This run uses the IHP SG13G2 PDK with a modified .lib file. The gates' delay, capacitance and power values were changed, so the results differ from those of the original IHP SG13G2. The other PDK files (.lef, .gds, wire RC) are unchanged.

$ cat config.mk
export PLATFORM = ihp-sg13g2
export DESIGN_NAME = uart_xcvr_param
export DESIGN_NICKNAME = d
export VERILOG_FILES = /design/src/rtl/uart_pkg.sv /design/src/rtl/uart_baud_tick.sv /design/src/rtl/uart_xcvr_param.sv
export SDC_FILE = /design/constraint.sdc
export NUM_CORES = 1
export LEC_CHECK = 0
export CORE_UTILIZATION = 68
export CTS_BUF_LIST = sg13g2_buf_4 sg13g2_buf_8
export CTS_CLUSTER_DIAMETER = 120
export DETAILED_ROUTE_END_ITERATION = 10
export DONT_BUFFER_PORTS = 1
export GPL_ROUTABILITY_DRIVEN = 0
export GPL_TIMING_DRIVEN = 0
export LIB_FILES = /design/modified/sg13g2_stdcell_typ_1p20V_25C.lib
export PLACE_DENSITY = 0.95
export RECOVER_POWER = 100
export SETUP_SLACK_MARGIN = 0.15
export SLEW_MARGIN = 20
export SYNTH_ARGS = -nofsm -noshare
export SYNTH_HDL_FRONTEND = slang
export SYNTH_SLANG_ARGS = --single-unit
$ cat constraint.sdc
create_clock -name clk -period 1.8 [get_ports clk]
set_input_delay 0.36 -clock clk [delete_from_list [all_inputs] [get_ports clk]]
set_output_delay 0.36 -clock clk [all_outputs]
set_load 0.02 [all_outputs]
$ cat src/rtl/uart_pkg.sv
// Shared constants, FSM encodings and baud divider helper for the parametrised UART.
package uart_pkg;

  localparam int PARITY_NONE = 0;
  localparam int PARITY_ODD  = 1;
  localparam int PARITY_EVEN = 2;

  typedef enum logic [2:0] {
    TX_IDLE, TX_START, TX_DATA, TX_PARITY, TX_STOP
  } tx_state_e;

  typedef enum logic [2:0] {
    RX_IDLE, RX_START, RX_DATA, RX_PARITY, RX_STOP, RX_BREAK
  } rx_state_e;

  // Rounded clocks per oversample tick.
  function automatic int tick_div(input int clk_hz, input int baud, input int ovs);
    return (clk_hz + (baud * ovs) / 2) / (baud * ovs);
  endfunction

endpackage

$ cat src/rtl/uart_baud_tick.sv
// Oversample tick generator: counts 0..DIV-1 and pulses tick for one cycle on wrap.
module uart_baud_tick import uart_pkg::*; #(
  parameter int DIV = 54
) (
  input  logic clk,
  input  logic rst,
  input  logic clr,
  output logic tick
);

  localparam int CW = (DIV > 1) ? $clog2(DIV) : 1;
  localparam logic [CW-1:0] LAST = CW'(DIV - 1);

  logic [CW-1:0] cnt;

  always_ff @(posedge clk) begin
    if (!rst || clr)   cnt <= '0;
    else if (cnt == LAST) cnt <= '0;
    else               cnt <= cnt + 1'b1;
  end

  assign tick = (cnt == LAST);

endmodule

$ cat src/rtl/uart_xcvr_param.sv
// Full-duplex UART with configurable frame format, valid/ready handshakes and
// oversampled RX with false-start rejection and parity/framing/overrun flags.
module uart_xcvr_param import uart_pkg::*; #(
  parameter int CLK_HZ    = 100_000_000,
  parameter int BAUD      = 115_200,
  parameter int OVS       = 16,
  parameter int DATA_BITS = 8,
  parameter int PARITY    = 0,
  parameter int STOP_BITS = 1
) (
  input  logic                 clk,
  input  logic                 rst,
  input  logic [DATA_BITS-1:0] tx_data,
  input  logic                 tx_valid,
  output logic                 tx_ready,
  output logic                 tx_out,
  input  logic                 rx_in,
  output logic [DATA_BITS-1:0] rx_data,
  output logic                 rx_valid,
  input  logic                 rx_ready,
  output logic                 rx_parity_err,
  output logic                 rx_frame_err,
  output logic                 rx_overrun
);

  localparam int TICK_DIV = tick_div(CLK_HZ, BAUD, OVS);
  localparam int TW = $clog2(OVS);
  localparam int BW = 4;
  localparam logic [TW-1:0] T_LAST = TW'(OVS - 1);
  localparam logic [TW-1:0] T_HALF = TW'(OVS / 2 - 1);
  localparam logic [BW-1:0] D_LAST = BW'(DATA_BITS - 1);
  localparam logic [BW-1:0] S_LAST = BW'(STOP_BITS - 1);
  localparam bit HAS_PAR = (PARITY != PARITY_NONE);

  // ---------------- TX ----------------
  tx_state_e            tx_state, tx_state_n;
  logic [DATA_BITS-1:0] tx_shift;
  logic                 tx_par;
  logic [TW-1:0]        tx_tcnt;
  logic [BW-1:0]        tx_bit;
  logic                 tx_tick, tx_accept, tx_bit_end;

  assign tx_ready   = (tx_state == TX_IDLE);
  assign tx_accept  = tx_ready && tx_valid;
  assign tx_bit_end = tx_tick && (tx_tcnt == T_LAST);

  // TX divider restarts on accept so the start bit is exactly one bit period long.
  uart_baud_tick #(.DIV(TICK_DIV)) u_tx_tick (
    .clk(clk), .rst(rst), .clr(tx_accept), .tick(tx_tick)
  );

  always_comb begin
    tx_state_n = tx_state;
    tx_out     = 1'b1;
    case (tx_state)
      TX_IDLE:   if (tx_valid) tx_state_n = TX_START;
      TX_START: begin
        tx_out = 1'b0;
        if (tx_bit_end) tx_state_n = TX_DATA;
      end
      TX_DATA: begin
        tx_out = tx_shift[0];
        if (tx_bit_end && tx_bit == D_LAST) tx_state_n = HAS_PAR ? TX_PARITY : TX_STOP;
      end
      TX_PARITY: begin
        tx_out = tx_par;
        if (tx_bit_end) tx_state_n = TX_STOP;
      end
      TX_STOP:   if (tx_bit_end && tx_bit == S_LAST) tx_state_n = TX_IDLE;
      default:   tx_state_n = TX_IDLE;
    endcase
  end

  always_ff @(posedge clk) begin
    if (!rst) begin
      tx_state <= TX_IDLE;
      tx_shift <= '0;
      tx_par   <= 1'b0;
      tx_tcnt  <= '0;
      tx_bit   <= '0;
    end else begin
      tx_state <= tx_state_n;
      if (tx_accept) begin
        tx_shift <= tx_data;
        tx_par   <= (PARITY == PARITY_ODD) ? ~^tx_data : ^tx_data;
        tx_tcnt  <= '0;
        tx_bit   <= '0;
      end else if (tx_tick) begin
        tx_tcnt <= (tx_tcnt == T_LAST) ? '0 : tx_tcnt + 1'b1;
        if (tx_bit_end) begin
          if (tx_state == TX_DATA) tx_shift <= tx_shift >> 1;
          tx_bit <= (tx_state_n != tx_state) ? '0 : tx_bit + 1'b1;
        end
      end
    end
  end

  // ---------------- RX ----------------
  rx_state_e            rx_state, rx_state_n;
  logic [1:0]           rx_sync;
  logic                 rx_s, rx_tick, rx_samp, rx_done, rx_perr_n, rx_par_bit;
  logic [TW-1:0]        rx_tcnt;
  logic [BW-1:0]        rx_bit;
  logic [DATA_BITS-1:0] rx_shift;

  assign rx_s = rx_sync[1];

  uart_baud_tick #(.DIV(TICK_DIV)) u_rx_tick (
    .clk(clk), .rst(rst), .clr(1'b0), .tick(rx_tick)
  );

  // Start bit is confirmed half a bit in; every later sample lands on a bit centre.
  assign rx_samp   = rx_tick && (rx_tcnt == ((rx_state == RX_START) ? T_HALF : T_LAST));
  assign rx_done   = rx_samp && (rx_state == RX_STOP);
  assign rx_perr_n = HAS_PAR &&
                     (rx_par_bit != ((PARITY == PARITY_ODD) ? ~^rx_shift : ^rx_shift));

  always_comb begin
    rx_state_n = rx_state;
    case (rx_state)
      RX_IDLE:   if (!rx_s) rx_state_n = RX_START;
      RX_START:  if (rx_samp) rx_state_n = rx_s ? RX_IDLE : RX_DATA;
      RX_DATA:   if (rx_samp && rx_bit == D_LAST) rx_state_n = HAS_PAR ? RX_PARITY : RX_STOP;
      RX_PARITY: if (rx_samp) rx_state_n = RX_STOP;
      RX_STOP:   if (rx_samp) rx_state_n = rx_s ? RX_IDLE : RX_BREAK;
      RX_BREAK:  if (rx_s) rx_state_n = RX_IDLE;
      default:   rx_state_n = RX_IDLE;
    endcase
  end

  always_ff @(posedge clk) begin
    if (!rst) begin
      rx_state      <= RX_IDLE;
      rx_sync       <= 2'b11;
      rx_tcnt       <= '0;
      rx_bit        <= '0;
      rx_shift      <= '0;
      rx_par_bit    <= 1'b0;
      rx_data       <= '0;
      rx_valid      <= 1'b0;
      rx_parity_err <= 1'b0;
      rx_frame_err  <= 1'b0;
      rx_overrun    <= 1'b0;
    end else begin
      rx_sync  <= {rx_sync[0], rx_in};
      rx_state <= rx_state_n;
      if (rx_state == RX_IDLE || rx_state == RX_BREAK) rx_tcnt <= '0;
      else if (rx_tick) rx_tcnt <= rx_samp ? '0 : rx_tcnt + 1'b1;
      if (rx_samp) begin
        case (rx_state)
          RX_START:  rx_bit <= '0;
          RX_DATA: begin
            rx_shift <= {rx_s, rx_shift[DATA_BITS-1:1]};
            rx_bit   <= rx_bit + 1'b1;
          end
          RX_PARITY: rx_par_bit <= rx_s;
          default: ;
        endcase
      end
      if (rx_valid && rx_ready) begin
        rx_valid   <= 1'b0;
        rx_overrun <= 1'b0;
      end
      // A completion coinciding with the consumer handshake is loaded, not dropped.
      if (rx_done) begin
        if (!rx_valid || rx_ready) begin
          rx_valid      <= 1'b1;
          rx_data       <= rx_shift;
          rx_parity_err <= rx_perr_n;
          rx_frame_err  <= !rx_s;
        end else begin
          rx_overrun <= 1'b1;
        end
      end
    end
  end

endmodule
$ cat ihp-sg13g2_excerpts/config.mk
# Excerpt of ihp-sg13g2/config.mk
# A value set with ?= is a default, which the design's own settings replace.
export DONT_USE_CELLS += \
sg13g2_lgcp_1 \
sg13g2_sighold \
sg13g2_slgcp_1 \
sg13g2_dfrbp_2
export CORE_MARGIN ?= 17.5
export PLACE_DENSITY ?= 0.65
export MIN_ROUTING_LAYER    ?= Metal2
export MAX_ROUTING_LAYER    ?= Metal5
$ cat ihp-sg13g2_excerpts/tech.lef
# Excerpt of ihp-sg13g2/lef/sg13g2_tech.lef
LAYER Metal2
  TYPE ROUTING ;
  DIRECTION VERTICAL ;
  PITCH 0.48 ;
  WIDTH 0.20 ;
END Metal2
LAYER Metal3
  TYPE ROUTING ;
  DIRECTION HORIZONTAL ;
  PITCH 0.42 ;
  WIDTH 0.20 ;
END Metal3
LAYER Metal4
  TYPE ROUTING ;
  DIRECTION VERTICAL ;
  PITCH 0.48 ;
  WIDTH 0.20 ;
END Metal4
LAYER Metal5
  TYPE ROUTING ;
  DIRECTION HORIZONTAL ;
  PITCH 0.42 ;
  WIDTH 0.20 ;
END Metal5
# Excerpt of ihp-sg13g2/lef/sg13g2_stdcell.lef
SITE CoreSite
  CLASS CORE ;
  SIZE 0.48 BY 3.78 ;
END CoreSite
$ cat ihp-sg13g2_excerpts/setRC.tcl
# Excerpt of ihp-sg13g2/setRC.tcl
# Resistance in kohm and capacitance in pF, per um of wire. Final timing uses extracted values instead.
set_layer_rc -layer Metal2 -resistance 2.53519E-03 -capacitance 1.69121E-04
set_layer_rc -layer Metal3 -resistance 1.54329E-03 -capacitance 1.82832E-04
set_layer_rc -layer Metal4 -resistance 6.31424E-04 -capacitance 1.66454E-04
set_layer_rc -layer Metal5 -resistance 6.84051E-04 -capacitance 8.57431E-05
set_wire_rc -signal -resistance 2.07259E-03 -capacitance 1.73072E-04
set_wire_rc -clock -resistance 2.48603E-03 -capacitance 1.44812E-04
$ cat ihp-sg13g2_excerpts/modified/cells.lib
/* Modified .lib (not the original IHP SG13G2 values) */
/* An excerpt, not the whole library; the values are the modified ones that the flow read. It holds,
   for a selection of cell families, the type with the most instances after synthesis of the first
   run. Some cells of the worst setup path after synthesis of the first run are included. Some of
   that path's arcs have their delay table, with only the index points near the path's slews and
   loads. Where several tables fit an arc's edges, the slowest sets its delay; tables that set no
   delay on this path are left out. The other tables are samples, cut to their first index points.
   Other cells, attributes and tables are omitted. */
/* /design/modified/sg13g2_stdcell_typ_1p20V_25C.lib (modified) */
library (sg13g2_stdcell_typ_1p20V_25C) {
  delay_model : table_lookup;
  capacitive_load_unit (1,pf);
  leakage_power_unit : "1pW";
  time_unit : "1ns";
  voltage_unit : "1V";
  nom_voltage : 1.2;
  power_lut_template (POWER_7x7ds1) {
    variable_1 : input_transition_time;
    variable_2 : total_output_net_capacitance;
  }
  lu_table_template (TIMING_DELAY_7x7ds1) {
    variable_1 : input_net_transition;
    variable_2 : total_output_net_capacitance;
  }
  power_lut_template (passive_POWER_7x1ds1) {
    variable_1 : input_transition_time;
  }
  cell (sg13g2_a21oi_1) {
    area : 9.072;
    cell_leakage_power : 120.201;
    pin (Y) {
      direction : "output";
      function : "!((A1*A2)+B1)";
      max_capacitance : 0.3;
    }
    pin (A1) {
      direction : "input";
      capacitance : 0.00226044;
    }
    pin (A2) {
      direction : "input";
      capacitance : 0.00228712;
    }
    pin (B1) {
      direction : "input";
      capacitance : 0.00215872;
    }
  }
  cell (sg13g2_a21oi_2) {
    area : 14.5152;
    pin (Y) {
      direction : "output";
      function : "!((A1*A2)+B1)";
      max_capacitance : 0.6;
      timing () {
        related_pin : "A2";
        timing_sense : negative_unate;
        timing_type : combinational;
        cell_fall (TIMING_DELAY_7x7ds1) {
          index_1 ("0.0186, 0.0966");
          index_2 ("0.001, 0.0468");
          values ( \
            "0.0468339, 0.158614", \
            "0.0790056, 0.201609" \
          );
        }
      }
    }
    pin (A1) {
      direction : "input";
      capacitance : 0.00435978;
    }
    pin (A2) {
      direction : "input";
      capacitance : 0.00456021;
    }
    pin (B1) {
      direction : "input";
      capacitance : 0.00423008;
    }
  }
  cell (sg13g2_and2_1) {
    area : 9.072;
    cell_leakage_power : 262.835;
    pin (X) {
      direction : "output";
      function : "(A*B)";
      max_capacitance : 0.3;
      timing () {
        related_pin : "B";
        timing_sense : positive_unate;
        timing_type : combinational;
        cell_rise (TIMING_DELAY_7x7ds1) {
          index_1 ("0.0186, 0.0966, 0.174, 0.3294");
          index_2 ("0.001, 0.0234, 0.039");
          values ( \
            "0.0602347, 0.118751, 0.155802", \
            "0.0865147, 0.145702, 0.182801", \
            "0.104431, 0.164636, 0.201784", \
            "0.130274, 0.192625, 0.229707" \
          );
        }
      }
    }
    pin (A) {
      direction : "input";
      capacitance : 0.00226288;
    }
    pin (B) {
      direction : "input";
      capacitance : 0.00225715;
    }
  }
  cell (sg13g2_buf_1) {
    area : 7.2576;
    cell_leakage_power : 124.658;
    pin (X) {
      direction : "output";
      function : "A";
      max_capacitance : 0.3;
      timing () {
        related_pin : "A";
        timing_sense : positive_unate;
        timing_type : combinational;
        cell_rise (TIMING_DELAY_7x7ds1) {
          index_1 ("0.0186, 0.0966");
          index_2 ("0.039, 0.0648");
          values ( \
            "0.206558, 0.300065", \
            "0.250738, 0.344097" \
          );
        }
      }
    }
    pin (A) {
      direction : "input";
      capacitance : 0.0024671;
    }
  }
  cell (sg13g2_dfrbpq_1) {
    area : 48.9888;
    cell_leakage_power : 515.621;
    pin (Q) {
      direction : "output";
      function : "IQ";
      max_capacitance : 0.3;
      timing () {
        related_pin : "CLK";
        timing_sense : non_unate;
        timing_type : rising_edge;
        cell_rise (TIMING_DELAY_7x7ds1) {
          index_1 ("0.0186, 0.0966");
          index_2 ("0.001, 0.0234, 0.039");
          values ( \
            "0.151623, 0.214909, 0.256926", \
            "0.188067, 0.251911, 0.29404" \
          );
        }
      }
    }
    pin (CLK) {
      direction : "input";
      capacitance : 0.00254811;
      internal_power () {
        rise_power (passive_POWER_7x1ds1) {
          index_1 ("0.0186, 0.0966");
          values ( \
            "0.0156865, 0.0151379" \
          );
        }
      }
    }
    pin (D) {
      direction : "input";
      capacitance : 0.00130605;
    }
    pin (RESET_B) {
      direction : "input";
      capacitance : 0.00467973;
    }
    ff (IQ,IQN) {
      clear : "RESET_B'";
      clocked_on : "CLK";
      next_state : "D";
    }
  }
  cell (sg13g2_inv_1) {
    area : 5.4432;
    cell_leakage_power : 87.5744;
    pin (Y) {
      direction : "output";
      function : "!(A)";
      max_capacitance : 0.3;
      timing () {
        related_pin : "A";
        timing_sense : negative_unate;
        timing_type : combinational;
        cell_rise (TIMING_DELAY_7x7ds1) {
          index_1 ("0.0186, 0.0966");
          index_2 ("0.001, 0.0234");
          values ( \
            "0.0162461, 0.0670686", \
            "0.0314684, 0.100629" \
          );
        }
      }
    }
    pin (A) {
      direction : "input";
      capacitance : 0.00286745;
    }
  }
  cell (sg13g2_mux2_1) {
    area : 18.144;
    cell_leakage_power : 302.997;
    pin (X) {
      direction : "output";
      function : "(!S*A0)+(S*A1)";
      max_capacitance : 0.3;
      timing () {
        related_pin : "S";
        timing_sense : negative_unate;
        timing_type : combinational;
        when : "(A0 * !A1)";
        cell_fall (TIMING_DELAY_7x7ds1) {
          index_1 ("0.174, 0.3294, 0.6408");
          index_2 ("0.001, 0.0234");
          values ( \
            "0.141084, 0.189182", \
            "0.163361, 0.211527", \
            "0.195944, 0.244128" \
          );
        }
      }
      internal_power () {
        related_pin : "S";
        rise_power (POWER_7x7ds1) {
          index_1 ("0.0186, 0.0966");
          index_2 ("0.001, 0.0234");
          values ( \
            "0.0119813, 0.0124837", \
            "0.0118608, 0.0123377" \
          );
        }
      }
    }
    pin (A0) {
      direction : "input";
      capacitance : 0.00297519;
    }
    pin (A1) {
      direction : "input";
      capacitance : 0.00308653;
    }
    pin (S) {
      direction : "input";
      capacitance : 0.00540383;
    }
  }
  cell (sg13g2_nand2_1) {
    area : 7.2576;
    cell_leakage_power : 129.181;
    pin (Y) {
      direction : "output";
      function : "!(A*B)";
      max_capacitance : 0.3;
      internal_power () {
        related_pin : "B";
        rise_power (POWER_7x7ds1) {
          index_1 ("0.0186, 0.0966, 0.174");
          index_2 ("0.001, 0.0234, 0.039");
          values ( \
            "0.00360612, 0.00387887, 0.00383324", \
            "0.0033241, 0.00362722, 0.00363682", \
            "0.00353918, 0.00351321, 0.00358181" \
          );
        }
      }
    }
    pin (A) {
      direction : "input";
      capacitance : 0.00210673;
    }
    pin (B) {
      direction : "input";
      capacitance : 0.00217403;
    }
  }
  cell (sg13g2_nand2b_1) {
    area : 9.072;
    pin (Y) {
      direction : "output";
      function : "!(!A_N*B)";
      max_capacitance : 0.3;
      timing () {
        related_pin : "B";
        timing_sense : negative_unate;
        timing_type : combinational;
        cell_rise (TIMING_DELAY_7x7ds1) {
          index_1 ("0.0186, 0.0966");
          index_2 ("0.001, 0.0234");
          values ( \
            "0.0232795, 0.0805336", \
            "0.0465819, 0.119107" \
          );
        }
      }
    }
    pin (A_N) {
      direction : "input";
      capacitance : 0.00163679;
    }
    pin (B) {
      direction : "input";
      capacitance : 0.00220852;
    }
  }
  cell (sg13g2_nor2_1) {
    area : 7.2576;
    cell_leakage_power : 99.5082;
    pin (Y) {
      direction : "output";
      function : "!(A+B)";
      max_capacitance : 0.3;
    }
    pin (A) {
      direction : "input";
      capacitance : 0.00294946;
    }
    pin (B) {
      direction : "input";
      capacitance : 0.00283149;
    }
  }
  cell (sg13g2_nor2b_1) {
    area : 9.072;
    pin (Y) {
      direction : "output";
      function : "!(A+!B_N)";
      max_capacitance : 0.3;
      timing () {
        related_pin : "B_N";
        timing_sense : positive_unate;
        timing_type : combinational;
        cell_rise (TIMING_DELAY_7x7ds1) {
          index_1 ("0.0186, 0.0966, 0.174");
          index_2 ("0.001, 0.0234");
          values ( \
            "0.0790797, 0.223519", \
            "0.115972, 0.260684", \
            "0.139688, 0.284599" \
          );
        }
      }
    }
    pin (A) {
      direction : "input";
      capacitance : 0.00283578;
    }
    pin (B_N) {
      direction : "input";
      capacitance : 0.00219795;
    }
  }
  cell (sg13g2_o21ai_1) {
    area : 9.072;
    cell_leakage_power : 195.026;
    pin (Y) {
      direction : "output";
      function : "!((A1+A2)*B1)";
      max_capacitance : 0.3;
      timing () {
        related_pin : "A1";
        timing_sense : negative_unate;
        timing_type : combinational;
        cell_rise (TIMING_DELAY_7x7ds1) {
          index_1 ("0.0186, 0.0966");
          index_2 ("0.001, 0.0234, 0.039");
          values ( \
            "0.0728572, 0.243753, 0.360773", \
            "0.10393, 0.279075, 0.396402" \
          );
        }
      }
    }
    pin (A1) {
      direction : "input";
      capacitance : 0.00273096;
    }
    pin (A2) {
      direction : "input";
      capacitance : 0.00270589;
    }
    pin (B1) {
      direction : "input";
      capacitance : 0.0025998;
    }
  }
  cell (sg13g2_or2_1) {
    area : 9.072;
    cell_leakage_power : 164.3;
    pin (X) {
      direction : "output";
      function : "(A+B)";
      max_capacitance : 0.3;
      timing () {
        related_pin : "A";
        timing_sense : positive_unate;
        timing_type : combinational;
        cell_rise (TIMING_DELAY_7x7ds1) {
          index_1 ("0.0186, 0.0966, 0.174");
          index_2 ("0.001, 0.0234");
          values ( \
            "0.042275, 0.0917557", \
            "0.0701478, 0.120021", \
            "0.0881227, 0.138648" \
          );
        }
      }
    }
    pin (A) {
      direction : "input";
      capacitance : 0.00229594;
    }
    pin (B) {
      direction : "input";
      capacitance : 0.00213632;
    }
  }
  cell (sg13g2_tiehi) {
    area : 7.2576;
    cell_leakage_power : 98.1317;
    pin (L_HI) {
      direction : "output";
      function : "1";
    }
  }
  cell (sg13g2_xnor2_1) {
    area : 14.5152;
    cell_leakage_power : 372.005;
    pin (Y) {
      direction : "output";
      function : "!(A^B)";
      max_capacitance : 0.3;
      timing () {
        related_pin : "A";
        timing_sense : non_unate;
        timing_type : combinational;
        cell_rise (TIMING_DELAY_7x7ds1) {
          index_1 ("0.0186, 0.0966, 0.174");
          index_2 ("0.001, 0.0234");
          values ( \
            "0.0462367, 0.158453", \
            "0.0696471, 0.185796", \
            "0.0841901, 0.209412" \
          );
        }
      }
    }
    pin (A) {
      direction : "input";
      capacitance : 0.00618397;
    }
    pin (B) {
      direction : "input";
      capacitance : 0.00559714;
    }
  }
}
(results with the modified .lib)
# [Word level (Yosys, flattened, before mapping)]
# Cells that the tools add are included.
[word_totals] word_cells=108 regBits=64 out_inout_bits=14 in_bits=13
[classes] eq_ne=22 add_sub_neg=6 reduce_logical=32 bitwise_logic=1 n_mux=31
[ops] op="$mux 3" count=12
[ops] op="$mux 8" count=4
[ops] op="$pmux 3 s6" count=1
[ops] op="$add 4x1->4 const B" count=4
[ops] op="$mux 4" count=4
[ops] op="$pmux 3 s5" count=1
[ops] op="$add 6x1->6 const B" count=2
[ops] op="$eq 3x2->1 const B" count=4
[ops] op="$eq 6x6->1 const B" count=2
[ops] op="$ne 2x2->1 const B" count=6
[ops] op="$eq 3x3->1 const B" count=3
[ops] op="$eq 4x3->1 const B" count=2
[ops] op="$logic_and 1x1->1" count=8
[ops] op="$pmux 4 s2" count=1
[ops] op="$reduce_and 2->1" count=4
[ops] op="$reduce_bool 2->1" count=4
[ops] op="$reduce_or 2->1" count=4
[ops] op="$reduce_xor 8->1" count=1
[ops] op="$eq 3x1->1 const B" count=2
[ops] op="$logic_not 3->1" count=2
[ops] op="$mux 1" count=6
[ops] op="$reduce_and 6->1" count=1
[ops] op="$eq 4x4->1" count=1
[ops] op="$eq 4x4->1 const B" count=1
[ops] op="8 further kinds" count=12

# [Logic depth before layout (Yosys ltp)]
# Gate-level depths: netlist of the first run.
[logic_depth] depth_word=7 ltp_mapped=8

# [Modules after synthesis]
# From an unflattened synthesis of the first run, not the netlist that was laid out.
[unflattened] cells_unflattened=362 hier_area_um2=6041.8
[modules_own_cells] mod="uart_xcvr_param" seq_area_each_um2=2547.4 area_each_um2=4829.8 n_inst=1 cells_each=290
[modules_own_cells] mod="uart_baud_tick" seq_area_each_um2=293.9 area_each_um2=606.0 n_inst=2 cells_each=36

# [Worst setup path before layout of the first run]
# OpenSTA, ideal clock, no wires.
[synth_timing] kind="input port to flip-flop" startpoint="input port tx_valid" endpoint="register tx_shift[6]" stages=6 t_arrival_ns=1.075 slack_ns=0.599 path_buffers=1 path_cell_list="nor2b_1 and2_1 buf_1 mux2_1 nand2b_1 a21oi_2"
[synth_via] elab_chain_len=3
[synth_lines] element="start: declaration" line="uart_xcvr_param.sv:14" source="input logic tx_valid,"
[synth_lines] element="$logic_and 1x1->1 (*)" line="uart_xcvr_param.sv:44" source="assign tx_accept = tx_ready && tx_valid;"
[synth_lines] element="$reduce_bool 2->1 (no line)"
[synth_lines] element="$reduce_and 3->1 (no line)"
[synth_lines] element="end signal: assignment" line="uart_xcvr_param.sv:84" source="tx_shift <= tx_data;"
[synth_lines] element="end signal: assignment" line="uart_xcvr_param.sv:91" source="if (tx_state == TX_DATA) tx_shift <= tx_shift >> 1;"
[synth_lines] element="end: declaration" line="uart_xcvr_param.sv:37" source="logic [DATA_BITS-1:0] tx_shift;"
# Every way passes the cells marked *; elsewhere a longest branch is shown, timed or not.
# A chain may end at the register's enable or synchronous reset.

# [Worst setup path in the final report of the first run]
[layout_timing] startpoint="register rx_state[1]" endpoint="register rx_data[3]"
[layout_via] elab_chain_len=6
[layout_lines] element="start: declaration" line="uart_xcvr_param.sv:99" source="rx_state_e rx_state, rx_state_n;"
[layout_lines] element="start signal: assignment" line="uart_xcvr_param.sv:146" source="rx_state <= rx_state_n;"
[layout_lines] element="$eq 3x1->1" line="uart_xcvr_param.sv:113" source="assign rx_samp = rx_tick && (rx_tcnt == ((rx_state == RX_START) ? T_HALF : T_LAST));"
[layout_lines] element="$mux 4" line="uart_xcvr_param.sv:113"
[layout_lines] element="$eq 4x4->1" line="uart_xcvr_param.sv:113"
[layout_lines] element="$logic_and 1x1->1" line="uart_xcvr_param.sv:113"
[layout_lines] element="$logic_and 1x1->1 (*)" line="uart_xcvr_param.sv:114" source="assign rx_done = rx_samp && (rx_state == RX_STOP);"
[layout_lines] element="$reduce_and 2->1 (no line) (*)"
[layout_lines] element="end signal: assignment" line="uart_xcvr_param.sv:168" source="rx_data <= rx_shift;"
[layout_lines] element="end: declaration" line="uart_xcvr_param.sv:18" source="output logic [DATA_BITS-1:0] rx_data,"
# Marked as above.

# [Cells and area after synthesis of the first run, for the excerpt's cell types]
[synth_cell_usage] cell_type="dfrbpq_1" count=64 area_um2=3135.3
[synth_cell_usage] cell_type="nand2_1" count=30 area_um2=217.7
[synth_cell_usage] cell_type="nor2_1" count=29 area_um2=210.5
[synth_cell_usage] cell_type="mux2_1" count=25 area_um2=453.6
[synth_cell_usage] cell_type="and2_1" count=22 area_um2=199.6
[synth_cell_usage] cell_type="nand2b_1" count=19 area_um2=172.4
[synth_cell_usage] cell_type="o21ai_1" count=19 area_um2=172.4
[synth_cell_usage] cell_type="a21oi_1" count=16 area_um2=145.2
[synth_cell_usage] cell_type="xnor2_1" count=14 area_um2=203.2
[synth_cell_usage] cell_type="buf_1" count=9 area_um2=65.3
[synth_cell_usage] cell_type="inv_1" count=9 area_um2=49.0
[synth_cell_usage] cell_type="nor2b_1" count=8 area_um2=72.6
[synth_cell_usage] cell_type="or2_1" count=6 area_um2=54.4
[synth_cell_usage] cell_type="a21oi_2" count=3 area_um2=43.5
[synth_cell_usage] cell_type="tiehi" count=1 area_um2=7.3
[synth_cell_usage] cell_type="types not in the excerpt (18)" count=74 area_um2=852.6
[synth_cell_usage] cell_type="total" count=348 area_um2=6054.5

# [Cell delays on the worst setup path before layout of the first run]
# OpenSTA, ideal clock, no wires.
[synth_launch] kind="input port to flip-flop" input_arrival_ns=0.3600
[synth_arcs] cell_type="nor2b_1" arc="B_N->Y" edge_in_out="rise->rise" input_transition_ns=0.0000 load_pF=0.0096 arc_delay_ns=0.1259
[synth_arcs] cell_type="and2_1" arc="B->X" edge_in_out="rise->rise" input_transition_ns=0.1151 load_pF=0.0068 arc_delay_ns=0.1063
[synth_arcs] cell_type="buf_1" arc="A->X" edge_in_out="rise->rise" input_transition_ns=0.0372 load_pF=0.0456 arc_delay_ns=0.2411
[synth_arcs] cell_type="mux2_1" arc="S->X" edge_in_out="rise->fall" input_transition_ns=0.2514 load_pF=0.0021 arc_delay_ns=0.1546
[synth_arcs] cell_type="nand2b_1" arc="B->Y" edge_in_out="fall->rise" input_transition_ns=0.0239 load_pF=0.0046 arc_delay_ns=0.0343
[synth_arcs] cell_type="a21oi_2" arc="A2->Y" edge_in_out="rise->fall" input_transition_ns=0.0304 load_pF=0.0013 arc_delay_ns=0.0525
[synth_capture] t_arrival_ns=1.0746 required_ns=1.6735 slack_ns=0.5988

(results with the modified .lib)
==> flow_summary.toml, run 1 <==
[clock_tree]
cts_max_level = 4
root_buffer = "buf_4"
clk_latency_ns = 0.46
cts_max_path_buffers = 2
clkSlewWorstSetupHoldPaths_ns = 0.04
cts_tree = "built"
cts_made_buffers = 17
clock-sinks = 64

[logic_synthesis]
ys_seq_area_share_pct = 51.78
synth_top_area_share_pct = 51.78
ys_top_cells_by_count = "dfrbpq_1 (64), nand2_1 (30), nor2_1 (29), mux2_1 (25), and2_1 (22)"
syn_area_per_cell_um2 = 17.40
post-synth-top-count-cell = "dfrbpq_1"
synth_seq_cells = 64
synth_top_area_cell = "dfrbpq_1"
syn_inst = 348
ys.flop_type = "dfrbpq_1"
syn_area_um2 = 6055
yosysWarnings = 1
ys_top_cells_by_area = "dfrbpq_1 (52%), mux2_1 (7.5%), nand2_1 (3.6%)"
synth_cell_types = 33

[timing]
setup_viol = 0
min_period_ns = 1.605
drv_slew = 0
fmax_mhz = 623.2
period_share_pct = 89.14
rsz0062_at_grt = "false"
setup_tns_ns = 0
hold_violations = 0
worstMarginPinSlew_ns = 0.4207
setup_slack_ns = 0.1954
drv_fanout = 1
fin_skew_ns = 0.002924
max_slew_margin_pct = 83.22

[global_route]
grt_pass1_vias = 2624
grt_pass1_wl_mm = 16.71
grt_max_degree = 17
grt_antenna_before_repair = 0
grt_overflow = 0
track_usage_pct = 9.090

[route]
post_drt_wl_per_cell_um = 23.44
dr.first_iter.drc_count = 184
ant_nets = 0
remaining_drc_errors = 0
via_per_inst = 5.996
firstDrtPassIters = 4
finalWirelength_mm = 10.60
dr_total_vias = 2710

[power]
switching_power_uw = 460.9
leakage_uw = 0.1935
p_int_uw = 4252
p_per_area_nw_per_um2 = 661.1
swShare_pct = 9.780
seq_power_share_pct = 58.9
pwr-share-clk_pct = 37.5
pwr-share-comb_pct = 3.6
peakVddDrop_v = 0.007932

[finish]
drive_gt1_share_pct = 6.416
nNetsFinal = 467
areaGrowthSynthToFinish_pct = 17.74
diodes = 0
multi_input_area_um2 = 2723
fill_cells = 288
seq_area_um2 = 3135

[hold_path]
hp-class = "input pin to flip-flop"
min_path_cells = 2

[floorplanning]
nWellTaps = 0
pin_count = 27
dieArea_um2 = 16730
initial_core_util_pct = 70.94
design.core.area_um2 = 8535
row_count = 24
die_w_um = 129.4
dieHeight_um = 129.4

[place]
pre_cts_ws_ns = 0.02350
io_buffers = 0
place_hpwl_mm = 7.511

[worst_setup_path]
crit_path_end_kind = "flip-flop"
cp.arrival_ns = 1.95
crit_path_cell_trace = "buf_1 > buf_1 > nor4_1 > nand3_1 > buf_2 > buf_4 > mux2_1 > and2_1"
cpPeakStageDelay_ns = 0.31
cp_common_cell = "buf_1"
critPathLaunchType = "flip-flop"
crit_type = "flip-flop to flip-flop"
cpMaxStageDelayCell = "nor4_1"
ff2ff_path_depth = 8
worstPathMaxFanout = 8
worstPathRequired_ns = 2.14

[status]
status = "complete, but fails checks"
violations = "max-fanout violations"

[run]
drv_cap = 0
-- area by class of cell --
| type | count | share of cell area (%) |
|---|---|---|
| plain buffers | 14 | 1.883 |
| clock buffers | 17 | 5.498 |
| inverters | 9 | 0.6872 |
| multi-input cells | 259 | 38.20 |
| flip-flops and latches | 64 | 43.98 |
| tie cells | 65 | 6.617 |
| repair buffers | 24 | 3.131 |
-- cells by family after synthesis --
logic type | Yosys count | synth area share (%)
AOI/OAI and AO/OA | 50 | 8.418
xor gates and xnor gates | 23 | 5.514
buffers and inverters | 23 | 3.057
DFF | 64 | 51.78
muxes | 25 | 7.492
other | 2 | 0.2397
and+or+nand+nor | 161 | 23.49
-- sequential cells by signal, summed over array words and instances (netlist names), 2 cells and up --
name and cells:
rx_data 8, rx_shift 8, tx_shift 8, u_rx_tick.cnt 6, u_tx_tick.cnt 6, rx_bit 4
rx_tcnt 4, tx_bit 4, tx_tcnt 4, rx_state 3, tx_state 3, rx_sync 2
-- critical path, delay by kind of cell, from the launching register on --
family                 cells  cell delay (ns)
AND/OR/NAND/NOR            3             0.54
flip-flops                 1             0.19
multiplexers               1             0.12
buffers and inverters      4             0.64
-- routing by layer --
layer | wire length (um) | up-vias | global-route usage (%)
Metal1 | - | 1381 | -
Metal2 | 6004 | 1193 | 25.76
Metal3 | 3785 | 134 | 12.01
Metal4 | 803 | 2 | 0.2860
Metal5 | 2 | - | 0
-- path summary, 6_finish.rpt --
kind	end	from	slack [ns]
max	rx_data[3]	rx_state[1]	0.20
min	rx_state[1]	rst	0.05
max reg2reg	rx_data[3]	rx_state[1]	0.20
min reg2reg	rx_sync[1]	rx_sync[0]	0.28
-- power groups by stage --
stage / clock network [uW] / registers [uW] / logic [uW]
2_1_floorplan: 0 / 2810 / 121
3_3_place_gp: 0 / 2810 / 135
3_5_place_dp: 0 / 2810 / 155
4_1_cts: 1790 / 2770 / 164
5_1_grt: 1850 / 2770 / 186
6_report: 1770 / 2770 / 170
-- repair_timing --
| item | CTS | global route |
|---|---|---|
| setup buffers | 0 | 5 |
| cloned | 0 | 0 |
| endpoints found under the setup margin | 16 | 23 |
| hold endpoints to repair | 2 | 0 |
| pin swaps | 0 | 2 |
| hold buffers | 3 | 0 |
| gates resized for setup | 5 | 5 |
-- per-stage QoR --
step / hold slack [ns] / cell area (um^2) / util, % / instances / total power (uW)
after CTS: 0.02284 / 7083 / 82.99 / 447 / 4724
after global placement: 0.2385 / 6512 / 76.30 / 411 / 2948
final: 0.04524 / 7129 / 83.52 / 452 / 4713
after global routing: 0.02532 / 7129 / 83.52 / 452 / 4806
after detailed placement: 0.2692 / 6628 / 77.66 / 427 / 2967
after floorplan: 0.2362 / 6512 / - / 411 / 2930
-- placed cells by master, fill, tap and decap left out, types with 2 or more instances in the layout --
cell type,n
inv_1,9
nand2b_1,19
a21oi_1,16
xnor2_1,14
nor2b_1,7
nor2_1,29
buf_1,28
nand3b_1,3
or2_1,6
and3_1,3
mux2_1,25
xor2_1,9
and2_1,22
buf_8,17
a221oi_1,2
buf_4,6
nor4_1,6
a21o_1,6
a21oi_2,3
dlygate4sd3_1,3
nand4_1,5
dfrbpq_1,64
tiehi,64
nand3_1,16
a22oi_1,4
o21ai_1,19
nor3_1,10
nand2_1,30
Power figures use the tool's default switching activity.
==> inputs of run 2 (changes only) <==
- CAP_MARGIN: unset -> 10
- CORE_ASPECT_RATIO: unset -> 1.4
- CTS_CLUSTER_SIZE: unset -> 4
(results with the modified .lib)
==> run 2 against run 1 <==
  * Count of clock-buffer cells in the layout stayed put
  * Die area is 0.56% higher
  * Largest power group unchanged
  * Final area is 0.33% lower
  * The flow still finishes with violations (max-fanout violations)
  * Clock power hardly changed
  * Sequential share of layout area is 0.15 points higher
  * Highest routed layer is now Metal4
==> flow_summary.toml, run 2 (synthesis gave the netlist of run 1 again) <==
[global_route]
grt_antenna_before_repair = 0
track_usage_pct = 9.104
grt_pass1_wl_mm = 16.99
grt_max_degree = 17
grt_pass1_vias = 2787
grt_overflow = 0

[clock_tree]
cts_tree = "built"
clock-sinks = 64
cts_made_buffers = 17
clkSlewWorstSetupHoldPaths_ns = 0.04
cts_max_level = 4
cts_max_path_buffers = 2
clk_latency_ns = 0.47
root_buffer = "buf_4"

[worst_setup_path]
crit_path_cell_trace = "and2_1 > buf_1 > and4_1 > buf_8 > buf_4 > nand3_1 > buf_4 > buf_4 > o21ai_1 > and3_1"
cp_common_cell = "buf_4"
cpMaxStageDelayCell = "dfrbpq_1"
worstPathMaxFanout = 8
crit_family = "buffers and inverters"
cp.arrival_ns = 1.96
crit_path_end_kind = "flip-flop"
cpPeakStageDelay_ns = 0.22
cp.depth = 10
critPathLaunchType = "flip-flop"
worstPathRequired_ns = 2.15
ff2ff_path_depth = 10
crit_type = "flip-flop to flip-flop"
critPathBufInv = 5

[timing]
setup_tns_ns = 0
fmax_mhz = 623.0
max_slew_margin_pct = 84.96
drv_fanout = 1
fin_skew_ns = 0.006932
hold_violations = 0
period_share_pct = 89.17
rsz0062_at_grt = "false"
min_period_ns = 1.605
drv_slew = 0
setup_viol = 0
worstMarginPinSlew_ns = 0.3770

[place]
io_buffers = 0
place_hpwl_mm = 7.363
dp.cells = 427
dpl_cell_area_um2 = 6628

[route]
wl_metal2_mm = 5.811
remaining_drc_errors = 0
ant_nets = 0
firstDrtPassIters = 4
finalWirelength_mm = 10.23
dr_total_vias = 2650
dr.first_iter.drc_count = 163
dr_wl_metal3_mm = 3.741
post_drt_wl_per_cell_um = 22.74
wl_metal4_um = 681
via_per_inst = 5.889

[floorplanning]
die_w_um = 114.8
row_count = 29
initial_core_util_pct = 69.74
dieHeight_um = 146.7
dieArea_um2 = 16830
design.core.area_um2 = 8682
nWellTaps = 0
pin_count = 27

[power]
p_per_area_nw_per_um2 = 663.5
peakVddDrop_v = 0.01075
leakage_uw = 0.2009

[finish]
design_area_um2 = 7105
final_cells = 450
drive_gt1_share_pct = 6.444
nNetsFinal = 465
fin_util_pct = 81.84
reg_top3 = "rx_data: 8 flops, rx_shift: 8 flops, tx_shift: 8 flops"
diodes = 0
areaGrowthSynthToFinish_pct = 17.35
final_cell_mix = "dfrbpq_1 (64), tiehi (64), nand2_1 (30), nor2_1 (29), buf_1 (27)"

[run]
drv_cap = 0

[hold_path]
min_path_cells = 2
hp-class = "input pin to flip-flop"

[status]
status = "complete, but fails checks"
violations = "max-fanout violations"
## run 2: cell types whose count changed in the layout (fill, tap and decap cells not counted)
| cell | before | now |
|---|---|---|
| buf_1 | 28 | 27 |
| dlygate4sd3_1 | 3 | 2 |
## run 2: path summary, 6_finish.rpt
check / end / slack (ns) / from
worst max-delay path: rx_bit[3] / 0.19 / u_rx_tick.cnt[0]
worst min register to register: rx_sync[1] / 0.27 / rx_sync[0]
worst max register to register: rx_bit[3] / 0.19 / u_rx_tick.cnt[0]
worst min-delay path: rx_overrun / 0.02 / rst
## run 2: routing by layer
metal	part of all wire, %	track usage, %
Metal5	0	0
Metal4	6.7	1.092
Metal3	37	12.02
Metal2	57	24.60
## run 2: area by class of cell
cell class	count	area, um^2
tie	65	471.7
timing repair buffer	22	199.6
inverter	9	48.99
buffer	14	134.3
clock buffer	17	391.9
sequential	64	3135
multi-input combinational	259	2723
fill	335	1577
## run 2: per-stage QoR
step	hold slack (ns)	setup WS [ns]	power, uW
after global routing	0.001346	0.1037	4812
final	0.02224	0.1950	4714
after global placement	0.2482	0.3832	2948
after detailed placement	0.2529	0.007603	2966
after floorplan	0.2362	0.5988	2930
after CTS	0.01281	0.1505	4725
## run 2: timing repair
item,CTS,global route
pin swaps,0,1
hold buffers,2,0
hold endpoints to repair,2,0
gates resized for setup,4,5
setup buffers,0,4
setup endpoints to repair,15,22
## run 2: power breakdown
part / switching, uW / internal [uW]
Clock: 373 / 1400
Sequential: 13.6 / 2760
Combinational: 75.9 / 89.2
